### src/rtl/sync_fifo_param.sv
// sync_fifo_param: single-clock FIFO with occupancy count, programmable
// almost-full/almost-empty thresholds, sticky overflow/underflow flags and a
// selectable standard (registered) or first-word-fall-through read port.
//
// Ports:
//   clk, rst         clock, asynchronous active-high reset
//   winc, wdata      write request / data
//   wfull            count == DEPTH
//   walmost_full     count >= AF_LEVEL
//   rinc             read request (standard) or pop (FWFT)
//   rdata, rvalid    read data and its qualifier
//   rempty           count == 0
//   ralmost_empty    count <= AE_LEVEL
//   count            occupancy 0..DEPTH
//   overflow         sticky: write attempted while full
//   underflow        sticky: read attempted while empty
//   clr_err          synchronous clear of overflow/underflow
module sync_fifo_param #(
  parameter int DATA_WIDTH = 8,
  parameter int ADDR_WIDTH = 4,
  parameter int FWFT       = 0,
  parameter int AF_LEVEL   = 14,
  parameter int AE_LEVEL   = 2
) (
  input  logic                  clk,
  input  logic                  rst,
  input  logic                  winc,
  input  logic [DATA_WIDTH-1:0] wdata,
  output logic                  wfull,
  output logic                  walmost_full,
  input  logic                  rinc,
  output logic [DATA_WIDTH-1:0] rdata,
  output logic                  rvalid,
  output logic                  rempty,
  output logic                  ralmost_empty,
  output logic [ADDR_WIDTH:0]   count,
  output logic                  overflow,
  output logic                  underflow,
  input  logic                  clr_err
);

  localparam int DEPTH = 1 << ADDR_WIDTH;
  localparam logic [ADDR_WIDTH:0] AF_C = (ADDR_WIDTH+1)'(AF_LEVEL);
  localparam logic [ADDR_WIDTH:0] AE_C = (ADDR_WIDTH+1)'(AE_LEVEL);

  logic [DATA_WIDTH-1:0] mem [DEPTH];

  logic [ADDR_WIDTH:0] wptr, rptr, wptr_nxt, rptr_nxt, count_nxt;
  logic                wr_en, rd_en;

  // Accept decisions look only at current registered flags, so a blocked
  // write is never rescued by a same-cycle read (and vice versa).
  assign wr_en = winc & ~wfull;
  assign rd_en = rinc & ~rempty;

  always_comb begin
    wptr_nxt  = wptr + (ADDR_WIDTH+1)'(wr_en);
    rptr_nxt  = rptr + (ADDR_WIDTH+1)'(rd_en);
    count_nxt = count;
    case ({wr_en, rd_en})
      2'b10:   count_nxt = count + 1'b1;
      2'b01:   count_nxt = count - 1'b1;
      default: count_nxt = count;
    endcase
  end

  // Pointers, occupancy and flags. Flags are registered from next state so
  // they line up with count in the cycle after the causing edge.
  always_ff @(posedge clk or posedge rst) begin
    if (rst) begin
      wptr          <= '0;
      rptr          <= '0;
      count         <= '0;
      wfull         <= 1'b0;
      rempty        <= 1'b1;
      walmost_full  <= 1'b0;
      ralmost_empty <= 1'b1;
      overflow      <= 1'b0;
      underflow     <= 1'b0;
    end else begin
      wptr          <= wptr_nxt;
      rptr          <= rptr_nxt;
      count         <= count_nxt;
      // full: same address, opposite wrap bit; empty: identical pointers
      wfull         <= (wptr_nxt[ADDR_WIDTH-1:0] == rptr_nxt[ADDR_WIDTH-1:0]) &&
                       (wptr_nxt[ADDR_WIDTH] != rptr_nxt[ADDR_WIDTH]);
      rempty        <= (wptr_nxt == rptr_nxt);
      walmost_full  <= (count_nxt >= AF_C);
      ralmost_empty <= (count_nxt <= AE_C);
      // clear wins over a new error in the same cycle
      if (clr_err) begin
        overflow  <= 1'b0;
        underflow <= 1'b0;
      end else begin
        if (winc && wfull)  overflow  <= 1'b1;
        if (rinc && rempty) underflow <= 1'b1;
      end
    end
  end

  // Storage is deliberately not reset.
  always_ff @(posedge clk) begin
    if (wr_en) mem[wptr[ADDR_WIDTH-1:0]] <= wdata;
  end

  generate
    if (FWFT != 0) begin : g_fwft
      logic [DATA_WIDTH-1:0] head_nxt;

      // The next head is in memory unless it is the very slot being written
      // this edge (write into empty, or write+pop at count 1); forward wdata.
      always_comb begin
        head_nxt = mem[rptr_nxt[ADDR_WIDTH-1:0]];
        if (wr_en && (wptr == rptr_nxt)) head_nxt = wdata;
      end

      always_ff @(posedge clk or posedge rst) begin
        if (rst) begin
          rdata  <= '0;
          rvalid <= 1'b0;
        end else begin
          rvalid <= (count_nxt != '0);
          if (count_nxt != '0) rdata <= head_nxt;
        end
      end
    end else begin : g_std
      always_ff @(posedge clk or posedge rst) begin
        if (rst) begin
          rdata  <= '0;
          rvalid <= 1'b0;
        end else begin
          rvalid <= rd_en;
          if (rd_en) rdata <= mem[rptr[ADDR_WIDTH-1:0]];
        end
      end
    end
  endgenerate

endmodule
### config.mk
export PLATFORM = ihp-sg13g2
export DESIGN_NAME = sync_fifo_param
export DESIGN_NICKNAME = d
export VERILOG_FILES = /design/src/rtl/sync_fifo_param.sv
export SDC_FILE = /design/constraint.sdc
export NUM_CORES = 1
export LEC_CHECK = 0
export ABC_AREA = 1
export BUFFER_PORTS_ARGS = -buffer_cell sg13g2_buf_2
export CORE_ASPECT_RATIO = 0.6
export CORE_MARGIN = 20
export CORE_UTILIZATION = 50
export DETAILED_ROUTE_END_ITERATION = 8
export PLACE_DENSITY_LB_ADDON = 0.15
export SLEW_MARGIN = 10
export SYNTH_ARGS = -nofsm -noshare
export SYNTH_HDL_FRONTEND = slang
export SYNTH_SLANG_ARGS = --single-unit
### constraint.sdc
create_clock -name clk -period 1.5 [get_ports clk]
set_clock_uncertainty 0.15 [all_clocks]
set_input_delay 0.3 -clock clk [delete_from_list [all_inputs] [get_ports clk]]
set_output_delay 0.3 -clock clk [all_outputs]
set_load 0.005 [all_outputs]
# --- Yosys cells after proc, flatten, opt, wreduce, memory -nomap -nowiden ---
# Memory sizes are Yosys's and may differ from the RTL's. A register that Yosys moved wholly into a read port is not among the register bits.
# Cells that the tools add are included.
op_classes:
  add_sub_neg: 4
  magnitude_cmp: 2
  eq_ne: 5
  mux: 7
  bitwise_logic: 4
  reduce_logical: 5
op_table:
  columns: ["op", "n"]
  rows:
  - ["5-bit by 1-bit adder with 5-bit output", 2]
  - ["5-bit case mux with 2 select lines", 1]
  - ["1-bit 2-to-1 mux", 6]
  - ["5-bit by 1-bit adder with 5-bit output (second input constant)", 1]
  - ["5-bit equality test", 1]
  - ["5-bit by 4-bit >= comparator with 1-bit output (second input constant)", 1]
  - ["5-bit by 2-bit less-or-equal comparator with 1-bit output (second input constant)", 1]
  - ["5-bit by 1-bit subtractor with 5-bit output (second input constant)", 1]
  - ["4-bit equality test", 1]
  - ["2-bit nonzero test", 2]
  - ["1-bit logical AND", 3]
  - ["1-bit AND", 2]
  - ["2-bit by 1-bit equality test with 1-bit output (second input constant)", 1]
  - ["2-bit equality test (second input constant)", 1]
  - ["1-bit NOT", 2]
  - ["1-bit != test", 1]
totals:
  ff_bits: 22
  ramBits: 128
  in_bits: 13
  out_inout_bits: 20
  elab_cells: 38
  mem_count: 1
mem_list:
  columns: ["memory", "words", "word_bits", "rd", "rd_clocked_by_memory_dff", "write_ports", "line", "rtl"]
  rows:
  - ["mem", 16, 8, 1, 1, 1, "46", "logic [DATA_WIDTH-1:0] mem [DEPTH];"]

# --- Longest topological paths before layout ---
# Gate-level depths: netlist of the first run.
logic_depth:
  depth_word: 5
  ltp_mapped: 15
  ltp_nobuf: 14

# --- Least setup slack after synthesis of the first run ---
# OpenSTA, ideal clock, no wires.
synth_timing:
  path_kind: "input-to-reg"
  startpoint: "input rinc"
  endpoint: "register wfull"
  setup_time_ps: 122
  arrival_ps: 1107
  required_ps: 1228
  setup_slack_ps: 121
  stages: 9
  path_buffers: 1
  path_cell_list: "nand2_2 > buf_8 > nor2_1 > nand2_1 > nor2_1 > xnor2_1 > xor2_1 > nor4_2 > nor2b_1"
synth_between:
  elab_chain_len: 4
  word_cells_on_any_way: 5
  cone_classes: "1 x add/sub; 2 x eq/ne; 1 x bitwise; 1 x reduce/logical"
synth_rtl:
  columns: ["element", "line", "rtl"]
  rows:
  - ["from (decl)", "31", "input logic rinc,"]
  - ["1-bit AND", "54", "assign rd_en = rinc & ~rempty;"]
  - ["5-bit by 1-bit adder with 5-bit output", "58", "rptr_nxt = rptr + (ADDR_WIDTH+1)'(rd_en);"]
  - ["net rptr_nxt[3]", "48", "logic [ADDR_WIDTH:0] wptr, rptr, wptr_nxt, rptr_nxt, count_nxt;"]
  - ["4-bit equality test", "85", "wfull <= (wptr_nxt[ADDR_WIDTH-1:0] == rptr_nxt[ADDR_WIDTH-1:0]) &&"]
  - ["1-bit logical AND", "85", null]
  - ["to (signal assigned)", "85", null]
  - ["to (decl)", "29", "output logic wfull,"]
# The timed path passes the listed nets, and every way through them passes these cells.
# A chain may end at the register's enable or synchronous reset.

# --- Final worst setup path of the first run ---
layout_timing:
  startpoint: "input rinc"
  endpoint: "register walmost_full"
layout_between:
  elab_chain_len: 4
  word_cells_on_any_way: 5
  cone_classes: "1 x order compare; 2 x eq/ne; 1 x mux; 1 x bitwise"
layout_rtl:
  columns: ["element", "line", "rtl"]
  rows:
  - ["1-bit AND *", "54", null]
  - ["2-bit by 1-bit equality test with 1-bit output or 2-bit equality test (tied branches)", "60", "case ({wr_en, rd_en})"]
  - ["5-bit case mux with 2 select lines *", "60", null]
  - ["5-bit by 4-bit >= comparator with 1-bit output *", "88", "walmost_full <= (count_nxt >= AF_C);"]
  - ["to (signal assigned)", "88", null]
  - ["to (decl)", "30", "output logic walmost_full,"]
# Every way passes the cells marked *; elsewhere a longest branch is shown, timed or not.

==> qor.yml, run 1 <==
sta:
  worst_pin_slew_ns: 0.248
  fin_setup_tns_ns: 0
  maxClockFrequency_mhz: 696
  setup_violating_endpoint_count_in_the_final_report: 0
  drv_fanout: 1
  period_minus_slack_ns: 1.44
  final_hold_viols: 0
  final.period_utilization_pct: 95.8
  max_slew_margin_pct: 90.1
  final_max_slew_viol_count: 0
  rsz0062_at_grt: "yes"
die:
  tap-cell-count: 0
  rows: 33
  floorplan.die.height_um: 168
  pin_count: 33
  start_util_pct: 51.4
  placeableCoreArea_um2: 26500
  die-area_um2: 42500
  die-width_um: 253
detailed_routing:
  wl_per_cell_um: 22.5
  top_signal_layer_used: "Metal4"
  detail_route.wirelength_mm: 25.1
  routed-via-count: 6208
  drt_iter0_drc: 282
  via_per_inst: 5.55
  detailedRoute.firstPassIterationCount: 5
  wirelength_metal2_mm: 12.2
  antenna_nets_post_route: 0
  drc_errors: 0
  metal4_wirelength_from_detailed_routing_um: 611
  metal3_wire_len_mm: 12.3
power_and_ir_drop:
  powerDensity_nw_per_um2: 1100
  vdd.ir_drop.worst_mv: 41.9
  total_leakage_power_nw: 705
  report.power.total_mw: 18.6
layout:
  multi_input_area_um2: 4980
  finalNetCount: 1131
  share_of_final_layout_standard_cells_stronger_than_drive_strength_1_pct: 13.3
  num-fill-cells: 1369
  seq_area_um2: 7740
  antenna_cells: 0
  area_delta_synth_final_pct: 24.1
synthesis:
  sequential_element_share_of_the_synthesized_area_pct: 56.8
  avgSynthCellArea_um2: 16.0
  synth_seq_cells: 158
  synth_cells: 853
  yosys.area.top_type_share_pct: 56.8
  yosysWarningCount: 1
  netlist-cell-type-count: 27
  synth_area_um2: 13600
  yosys.area.top_type: "dfrbpq_1"
  synth_top_cells_by_area: "dfrbpq_1 57%, o21ai_1 12%, nand2_1 8.6%"
worst_setup_path:
  r2r_slack_ns: 0.12
  timing.critical_path.arrival_ns: 1.53
  critPathLaunchType: "input pin"
  timing.critical_path.fanout_max: 5
  worstPathRequired_ns: 1.59
  timing.setup.critical_path_class: "in -> reg"
  cp-end-kind: "register"
run:
  cap_viol_max_count: 0
clock_network:
  cts_root_buffer: "buf_8"
  num_clock_sinks: 158
  ctsHtreeMaxLevel: 5
  worstSkewPairLatency_ns: 0.36
  cts_tree: "done"
  cts-root-to-sink-buffers: 3
  cts_inserted_buffers: 49
  clock_pin_slew_on_the_worst_setup_and_hold_paths_ns: 0.03
grt:
  antenna_found_initial: 0
  grt-ovfl-total: 0
  grt_start_max_net_pins: 17
  grt_first_pass_wirelength_mm: 40.6
  vias_in_the_first_global_route: 6481
  grt.total_usage_pct: 8.07
hold_path:
  min-delay-path-class: "in -> reg"
placed_design:
  gpl.final_weighted_congestion: 0.487
  portBuffers: 32
  hpwl_mm: 18.7
status:
  status: "finished, violations left"
  violations: "max-fanout violations"
==> placed cells by master, fill, tap and decap left out, types with 5 or more instances in the layout <==
| cell | n |
|---|---|
| nor2_1 | 13 |
| xor2_1 | 5 |
| tiehi | 128 |
| xnor2_1 | 13 |
| nor2_2 | 8 |
| nand3_1 | 52 |
| a21oi_1 | 67 |
| a22oi_1 | 6 |
| buf_16 | 16 |
| buf_2 | 67 |
| dfrbpq_1 | 158 |
| inv_1 | 68 |
| buf_8 | 38 |
| o21ai_1 | 181 |
| nand2_2 | 10 |
| nand2b_1 | 28 |
| a21o_1 | 5 |
| buf_1 | 71 |
| nand2_1 | 159 |
==> final cells by class <==
type / count / area share, %
tie cells: 128 / 5.49
inverters: 72 / 2.42
flip-flops and latches: 158 / 45.8
repair buffers: 149 / 7.90
clock inverters: 2 / 0.0644
clock buffers: 49 / 8.89
multi-input cells: 560 / 29.5
==> logic make-up after synthesis <==
kind of cell,Yosys count,share of synthesized area [%]
AND/OR/NAND/NOR,280,16.5
AO/OA/AOI/OAI,259,17.5
flip-flops,158,56.8
buffers and inverters,134,6.83
XOR/XNOR,18,1.92
multiplexers,3,0.399
other,1,0.0533
==> state kept, by name, indices dropped and copies added (netlist names) <==
| signal | flops |
|---|---|
| ralmost_empty | 1 |
| overflow | 1 |
| underflow | 1 |
| rvalid | 1 |
| rptr | 5 |
| wptr | 5 |
| count | 5 |
| wfull | 1 |
| rdata | 8 |
| walmost_full | 1 |
| rempty | 1 |
| mem | 128 |
==> critical path, cell delays in order <==
cell	delay, ns
dlygate4sd3_1	0.37
nand2_2	0.12
nor2_2	0.12
buf_1	0.10
nand2_1	0.09
nand2_2	0.05
xor2_1	0.12
nor2_2	0.07
nor3_2	0.09
nand2_1	0.07
nand2_1	0.04
==> cell usage after synthesis, drive strengths merged <==
cell and instances:
inv 72, xnor2 13, a21o 5, nor4 1, tiehi 1, nand4 1, buf 62, xor2 5
dfrbpq 158, a22oi 6, nor2 21, nand3b 2, nand2b 28, mux2 3, nand3 52, o21ai 181
nor3 2, a21oi 67, nand2 169, nor2b 4
==> metal layers <==
metal   vias to the layer above  GRT usage (%)
Metal4                        0              0
Metal5                        -              0
Metal1                     3335              -
Metal2                     2773           18.3
Metal3                      100           14.3
==> path summary, 6_finish.rpt <==
path                            from            to  cells after the start
min                         wdata[4]     mem[2][4]                      3
max reg2reg                  rptr[2]      rdata[3]                      8
min in group asynchronous        rst      rdata[6]                      2
max in group asynchronous        rst      count[0]                      3
min reg2reg                underflow     underflow                      2
max                             rinc  walmost_full                     11
==> power breakdown <==
part / total (mW) / switching [mW] / internal (mW)
combinational: 4.87 / 2.85 / 2.02
sequential: 9.10 / 0.666 / 8.43
clock: 4.60 / 1.43 / 3.16
==> per-stage QoR <==
step / util, % / instances / setup WS, ns / cell area (um2) / hold slack [ns]
final: 63.8 / 1118 / 0.0629 / 16900 / 0.0361
after global routing: 63.8 / 1118 / -0.0123 / 16900 / 0.0136
after CTS: 63.6 / 1117 / 0.0278 / 16900 / 0.0282
after detailed placement: 57.6 / 1062 / -0.00584 / 15300 / 0.124
after global placement: 57.6 / 1062 / 0.00856 / 15300 / 0.124
after floorplan: - / 980 / 0.121 / 14500 / 0.116
==> timing repair <==
action / 4_1_cts / 5_1_grt
setup buffers: 0 / 2
gates resized for setup: 0 / 16
endpoints found under the hold margin: 3 / 0
endpoints found under the setup margin: 0 / 7
hold buffers: 4 / 0
(Power assumes the default switching activity.)
==> run 2: changes to the inputs <==
CTS_BUF_LIST = sg13g2_buf_8   (was unset)
==> run 2 against run 1 <==
Effect of this change: the run still ends with max-fanout violations unresolved; cell count shrank 0.36%; die area is the same; clock power shrank 20%; maximum frequency grew 3.8%; register-to-register slack is essentially flat.
==> qor.yml, run 2 (synthesis gave the netlist of run 1 again) <==
worst_setup_path:
  cp_top_family: "buffers and inverters"
  timing.critical_path.fanout_max: 8  # +3
  critPathBufInv: 3  # +1
  critical-path-max-stage-delay_ns: 0.21  # -0.16 ns
  worstPathRequired_ns: 1.53  # -0.06 ns
  critPathLaunchType: "register"
  cp-end-kind: "register"
  crit_path_top_delay_cell: "dfrbpq_1"
  list_of_cells_traversed_by_the_critical_path: "buf_2 -> buf_2 -> buf_1 -> a21oi_1 -> o21ai_1 -> a21oi_1 -> o21ai_1 -> mux2_1"
  timing.setup.critical_path_class: "reg -> reg"
  timing.critical_path.arrival_ns: 1.41  # -0.12 ns
placed_design:
  portBuffers: 32  # unchanged
  hpwl_mm: 18.7  # unchanged
  dp_worst_setup_slack_ns: -0.00584  # unchanged
  place_area_um2: 15300  # unchanged
  gpl.final_weighted_congestion: 0.487  # unchanged
detailed_routing:
  antenna_nets_post_route: 0  # unchanged
  via_per_inst: 5.51  # -0.74%
  drc_errors: 0  # unchanged
  routed-via-count: 6140  # -1.1%
  wl_per_cell_um: 22.3  # -0.67%
  detailedRoute.firstPassIterationCount: 4  # -1
  drt_iter0_drc: 278  # -1.4%
  detail_route.wirelength_mm: 24.9  # -1.0%
sta:
  max_slew_margin_pct: 89.7  # -0.43 points
  layout_setup_ws_ns: 0.116  # +0.0528 ns
  setup_violating_endpoint_count_in_the_final_report: 0  # unchanged
  whs_ns: 0.0599  # +0.0238 ns
  final_max_slew_viol_count: 0  # unchanged
  period_minus_slack_ns: 1.38  # -0.0528 ns
  final_hold_viols: 0  # unchanged
  maxClockFrequency_mhz: 722  # +3.8%
  worst_pin_slew_ns: 0.259  # +0.0108 ns
  drv_fanout: 1  # unchanged
  rsz0062_at_grt: "no"
  final.period_utilization_pct: 92.3  # -3.5 points
grt:
  antenna_found_initial: 0  # unchanged
  grt_start_max_net_pins: 17  # unchanged
  vias_in_the_first_global_route: 6453  # -0.43%
  grt_first_pass_wirelength_mm: 40.3  # -0.81%
  grt.total_usage_pct: 7.97  # -0.10 points
  grt-ovfl-total: 0  # unchanged
clock_network:
  ctsHtreeMaxLevel: 5  # unchanged
  clock_pin_slew_on_the_worst_setup_and_hold_paths_ns: 0.02  # about the same
  cts_tree: "done"
  num_clock_sinks: 158  # unchanged
  cts_inserted_buffers: 49  # unchanged
  cts_root_buffer: "buf_8"
  worstSkewPairLatency_ns: 0.30  # -0.06 ns
  cts-root-to-sink-buffers: 3  # unchanged
layout:
  largest_register_ff_count: 128  # unchanged
  postLayoutCellArea_um2: 16500  # -2.6%
  antenna_cells: 0  # unchanged
  multi_input_area_um2: 4950  # -0.73%
  num-fill-cells: 1412  # +3.1%
  layout_commonest_cell: "o21ai_1"
  seq_area_um2: 7740  # unchanged
  post-route-util_pct: 62.1  # -1.7 points
  most-common-layout-cells: "181 x o21ai_1, 162 x nand2_1, 158 x dfrbpq_1"
  share_of_final_layout_standard_cells_stronger_than_drive_strength_1_pct: 12.4  # -0.94 points
  area_delta_synth_final_pct: 20.9
  finalNetCount: 1127  # -0.35%
die:
  tap-cell-count: 0  # unchanged
  die-area_um2: 42500  # unchanged
  start_util_pct: 51.4  # unchanged
  placeableCoreArea_um2: 26500  # unchanged
  pin_count: 33  # unchanged
  rows: 33  # unchanged
  die-width_um: 253  # unchanged
  floorplan.die.height_um: 168  # unchanged
power_and_ir_drop:
  p_switching_mw: 4.80  # -3.2%
  p_int_mw: 12.8  # -5.9%
  relative_contribution_of_sequential_cells_to_total_power_pct: 51.6  # +2.6 points
  vdd.ir_drop.worst_mv: 18.2  # -57%
  total_leakage_power_nw: 718  # +1.8%
  report.power.total_mw: 17.6  # -5.2%
  netSwitchingFraction_pct: 27.3  # +0.57 points
  p_clk_share_pct: 21.0  # -3.8 points
  relative_contribution_of_combinational_cells_to_total_power_pct: 27.3  # +1.1 points
  powerDensity_nw_per_um2: 1070  # -2.6%
status:
  status: "finished, violations left"
  violations: "max-fanout violations"
hold_path:
  min-delay-path-class: "in -> reg"
run:
  cap_viol_max_count: 0  # unchanged
-- run 2: cell types whose count changed in the layout (fill, tap and decap cells not counted), moves of 3 or more --
| cell | before | now |
|---|---|---|
| nor2_1 | 13 | 18 |
| buf_8 | 38 | 54 |
| nand2_2 | 10 | 7 |
| buf_16 | 16 | 0 |
| dlygate4sd3_1 | 4 | 1 |
| nand2_1 | 159 | 162 |
| nor2_2 | 8 | 3 |
-- run 2: per-layer routing --
metal	up-vias	global-route usage (%)	wire length [um]
Metal2	2723	18.0	12300
Metal3	89	14.2	12200
Metal1	3326	-	-
Metal4	2	0	360
Metal5	-	0	9
-- run 2: through the flow --
stage | setup TNS, ns | std cells
after global placement | 0 | 1062
final | 0 | 1114
after global routing | 0 | 1114
after floorplan | 0 | 980
after CTS | 0 | 1114
after detailed placement | -0.0116 | 1062
-- run 2: worst paths after layout --
| kind | slack, ns | depth (start not counted) | to | start |
|---|---|---|---|---|
| setup / recovery | 0.12 | 8 | rdata[4] | rptr[2] |
| hold / removal | 0.06 | 3 | underflow | rinc |
| setup reg to reg | 0.12 | 8 | rdata[4] | rptr[2] |
| hold reg to reg | 0.13 | 2 | underflow | underflow |
| max in group asynchronous | 0.70 | 3 | count[0] | rst |
| min in group asynchronous | 0.24 | 2 | wfull | rst |
-- run 2: cell type report --
class	instances	share of cell area, %
Clock buffer	49	7.02
Tie cell	128	5.64
Inverter	72	2.48
Clock inverter	2	0.0661
Timing Repair Buffer	145	7.76
Sequential cell	158	47.0
Multi-Input combinational cell	560	30.0
-- run 2: power groups by stage --
stage | clock, mW | combinational (mW) | sequential, mW
floorplan | 0 | 3.37 | 8.94
global placement | 0 | 4.67 | 9.12
detailed placement | 0 | 4.76 | 9.14
CTS | 3.72 | 4.80 | 9.10
global route | 3.92 | 5.47 | 9.24
finish | 3.70 | 4.81 | 9.09
-- run 2: what timing repair did --
item / 4_1_cts / 5_1_grt
setup endpoints to repair: 0 / 2
gates resized for setup: 0 / 4
setup buffers: 0 / 0
hold buffers: 1 / 0
endpoints found under the hold margin: 2 / 0
-- run 2: tightest hold or removal path, stage by stage --
cell     delay [ns]
buf_2          0.07
a21oi_1        0.07
nor2_1         0.03
==> run 3: changes to the inputs <==
CORE_UTILIZATION = 30   (was 50)
==> run 3 against run 2 <==
Effect of this change: the flow still finishes with violations (max-fanout violations); sequential share of layout area is 0.80 points lower; total power is 1.5% higher; worst setup slack worse by 0.016 ns; die area is 52% higher; register-to-register slack worse by 0.02 ns; core utilization is 24 points lower; largest cell class unchanged; sequential power hardly changed; non-clock buffer count is 12 higher; wire length is 11% higher; flip-flop and latch count stayed put; via count hardly changed.
==> qor.yml, run 3 (synthesis gave the netlist of run 1 again) <==
die:
  die-area_um2: 64600  # +52%
  placeableCoreArea_um2: 43600  # +64%
  start_util_pct: 31.3  # -20 points
  die-width_um: 315  # +25%
  pin_count: 33  # unchanged
  floorplan.die.height_um: 205  # +22%
  rows: 42  # +27%
  tap-cell-count: 0  # unchanged
power_and_ir_drop:
  vdd.ir_drop.worst_mv: 16.3  # -10%
  powerDensity_nw_per_um2: 1070  # -0.28%
  p_clk_share_pct: 20.8  # -0.2 points
  relative_contribution_of_sequential_cells_to_total_power_pct: 50.9  # -0.7 points
  netSwitchingFraction_pct: 27.4  # +0.14 points
  p_int_mw: 13.0  # +1.3%
  p_switching_mw: 4.89  # +2.0%
  total_leakage_power_nw: 1750  # +140%
  relative_contribution_of_combinational_cells_to_total_power_pct: 28.3  # +1.0 points
layout:
  num-fill-cells: 2819  # +100%
  layout_commonest_cell: "o21ai_1"
  multi_input_area_um2: 4950  # unchanged
  largest_register_ff_count: 128  # unchanged
  post-route-util_pct: 38.4  # -24 points
  most-common-layout-cells: "181 x o21ai_1, 162 x nand2_1, 157 x dfrbpq_1"
  share_of_final_layout_standard_cells_stronger_than_drive_strength_1_pct: 13.8  # +1.4 points
  seq_area_um2: 7740  # about the same
  antenna_cells: 0  # unchanged
  area_delta_synth_final_pct: 23.0
  finalNetCount: 1139  # +1.1%
sta:
  final_max_slew_viol_count: 0  # unchanged
  worst_pin_slew_ns: 0.263  # +0.00400 ns
  setup_violating_endpoint_count_in_the_final_report: 0  # unchanged
  period_minus_slack_ns: 1.40  # +0.0161 ns
  max_slew_margin_pct: 89.5  # -0.16 points
  rsz0062_at_grt: "yes"
  drv_fanout: 1  # unchanged
  final.period_utilization_pct: 93.4  # +1.1 points
  maxClockFrequency_mhz: 714  # -1.2%
  layout_setup_ws_ns: 0.0996  # -0.0161 ns
  final_hold_viols: 0  # unchanged
worst_setup_path:
  cp-end-kind: "register"
  rr_endpoint: "wfull"
  timing.setup.critical_path_class: "reg -> reg"
  critPathLaunchType: "register"
  timing.critical_path.arrival_ns: 1.43  # +0.02 ns
  critical-path-max-stage-delay_ns: 0.19  # -0.02 ns
  reg2reg_depth: 8  # unchanged
  crit_path_top_delay_cell: "dfrbpq_1"
  cp_common_cell: "nor2_1"
  r2r_slack_ns: 0.1  # -0.02 ns
  timing.critical_path.fanout_max: 4  # -4
  worstPathRequired_ns: 1.52  # about the same
  crit-reg2reg-launch: "rempty"
  list_of_cells_traversed_by_the_critical_path: "nand2_2 -> nor2_1 -> nand2_1 -> nor2_1 -> xnor2_1 -> xor2_1 -> nor4_2 -> nor2b_1"
hold_path:
  min_delay_worst_endpoint: "overflow"
  worstHoldPathCells: 3  # unchanged
  min-delay-path-class: "in -> reg"
  timing.hold.worst.start: "winc"
placed_design:
  gpl.final_weighted_congestion: 0.464  # -4.7%
  dp_worst_setup_slack_ns: -0.0461  # -0.0403 ns
  hpwl_mm: 21.1  # +13%
  portBuffers: 32  # unchanged
detailed_routing:
  detail_route.wirelength_mm: 27.6  # +11%
  routed-via-count: 6134  # -0.098%
  wl_per_cell_um: 24.5  # +9.6%
  antenna_nets_post_route: 0  # unchanged
  drc_errors: 0  # unchanged
  detailedRoute.firstPassIterationCount: 4  # unchanged
  via_per_inst: 5.45  # -1.2%
  drt_iter0_drc: 134  # -52%
clock_network:
  worstSkewPairLatency_ns: 0.30  # about the same
  cts_inserted_buffers: 49  # unchanged
  cts-root-to-sink-buffers: 3  # unchanged
  clock_pin_slew_on_the_worst_setup_and_hold_paths_ns: 0.03  # about the same
  ctsHtreeMaxLevel: 5  # unchanged
  cts_tree: "done"
  cts_root_buffer: "buf_8"
  num_clock_sinks: 158  # unchanged
grt:
  global_route.usage.metal3_pct: 11.7  # -2.5 points
  globalRoutemetal2Util_pct: 11.0  # -7.0 points
  grt.metal4_usage_pct: 0  # unchanged
  grt_start_max_net_pins: 17  # unchanged
  vias_in_the_first_global_route: 6668  # +3.3%
  grt_busiest_layer: "Metal3"
  grt.total_usage_pct: 5.71  # -2.3 points
  antenna_found_initial: 0  # unchanged
  grt_first_pass_wirelength_mm: 42.8  # +6.2%
  grt-ovfl-total: 0  # unchanged
status:
  status: "finished, violations left"
  violations: "max-fanout violations"
run:
  cap_viol_max_count: 0  # unchanged
run 3: cell count changes in the layout (fill, tap and decap cells not counted):
cell,previous run,this run
buf_1,71,67
buf_16,0,1
buf_2,66,61
buf_4,2,19
buf_8,54,57
dfrbpq_1,158,157
dfrbpq_2,0,1
run 3: power groups by stage:
stage	Sequential (mW)	Combinational, mW	Clock, mW
global route	9.24	5.79	3.96
detailed placement	9.15	5.09	0
global placement	9.16	5.09	0
CTS	9.11	5.12	3.77
finish	9.09	5.06	3.71
floorplan	8.94	3.37	0
run 3: worst max path at each step:
| stage | end | slack [ns] | depth (start not counted) | startpoint |
|---|---|---|---|---|
| floorplan | wfull | 0.12 | 9 | rinc |
| global placement | wfull | -0.002 | 9 | rinc |
| detailed placement | wfull | -0.05 | 9 | rinc |
| CTS | rdata[5] | 0.05 | 8 | rptr[0] |
| global route | wfull | -0.02 | 8 | rempty |
| finish | wfull | 0.1 | 8 | rempty |
run 3: stage by stage:
step / cells / power, mW / setup TNS (ns) / hold WS (ns) / cell area [um2]
after CTS: 1125 / 18.0 / 0 / 0.0273 / 16800
after floorplan: 980 / 12.3 / 0 / 0.116 / 14500
after global routing: 1126 / 19.0 / -0.0352 / 0.0188 / 16800
after global placement: 1073 / 14.3 / -0.00201 / 0.127 / 15600
after detailed placement: 1073 / 14.2 / -0.105 / 0.124 / 15600
final: 1126 / 17.9 / 0 / 0.0528 / 16800
run 3: metal layers:
metal	up-vias	part of all wire, %	wire (um)
Metal1	3358	-	-
Metal2	2740	45	12400
Metal3	36	54	15000
Metal4	0	0.55	152
Metal5	-	0	0
run 3: what timing repair did:
action	CTS	global route
hold buffers	1	0
setup buffers	0	1
gates resized for setup	0	1
setup endpoints to repair	0	7
endpoints found under the hold margin	2	0
run 3: worst max-delay path, delay by kind of cell, from the launching register on:
family | cells | cell delay (ns)
simple gates | 6 | 0.68
xor+xnor | 2 | 0.25
flops | 1 | 0.19
run 3: area by class of cell:
class	instances	area share (%)
Clock buffer	49	6.90
Clock inverter	2	0.0650
Inverter	72	2.44
Multi-Input combinational cell	560	29.5
Sequential cell	158	46.2
Tie cell	128	5.54
Timing Repair Buffer	157	9.34
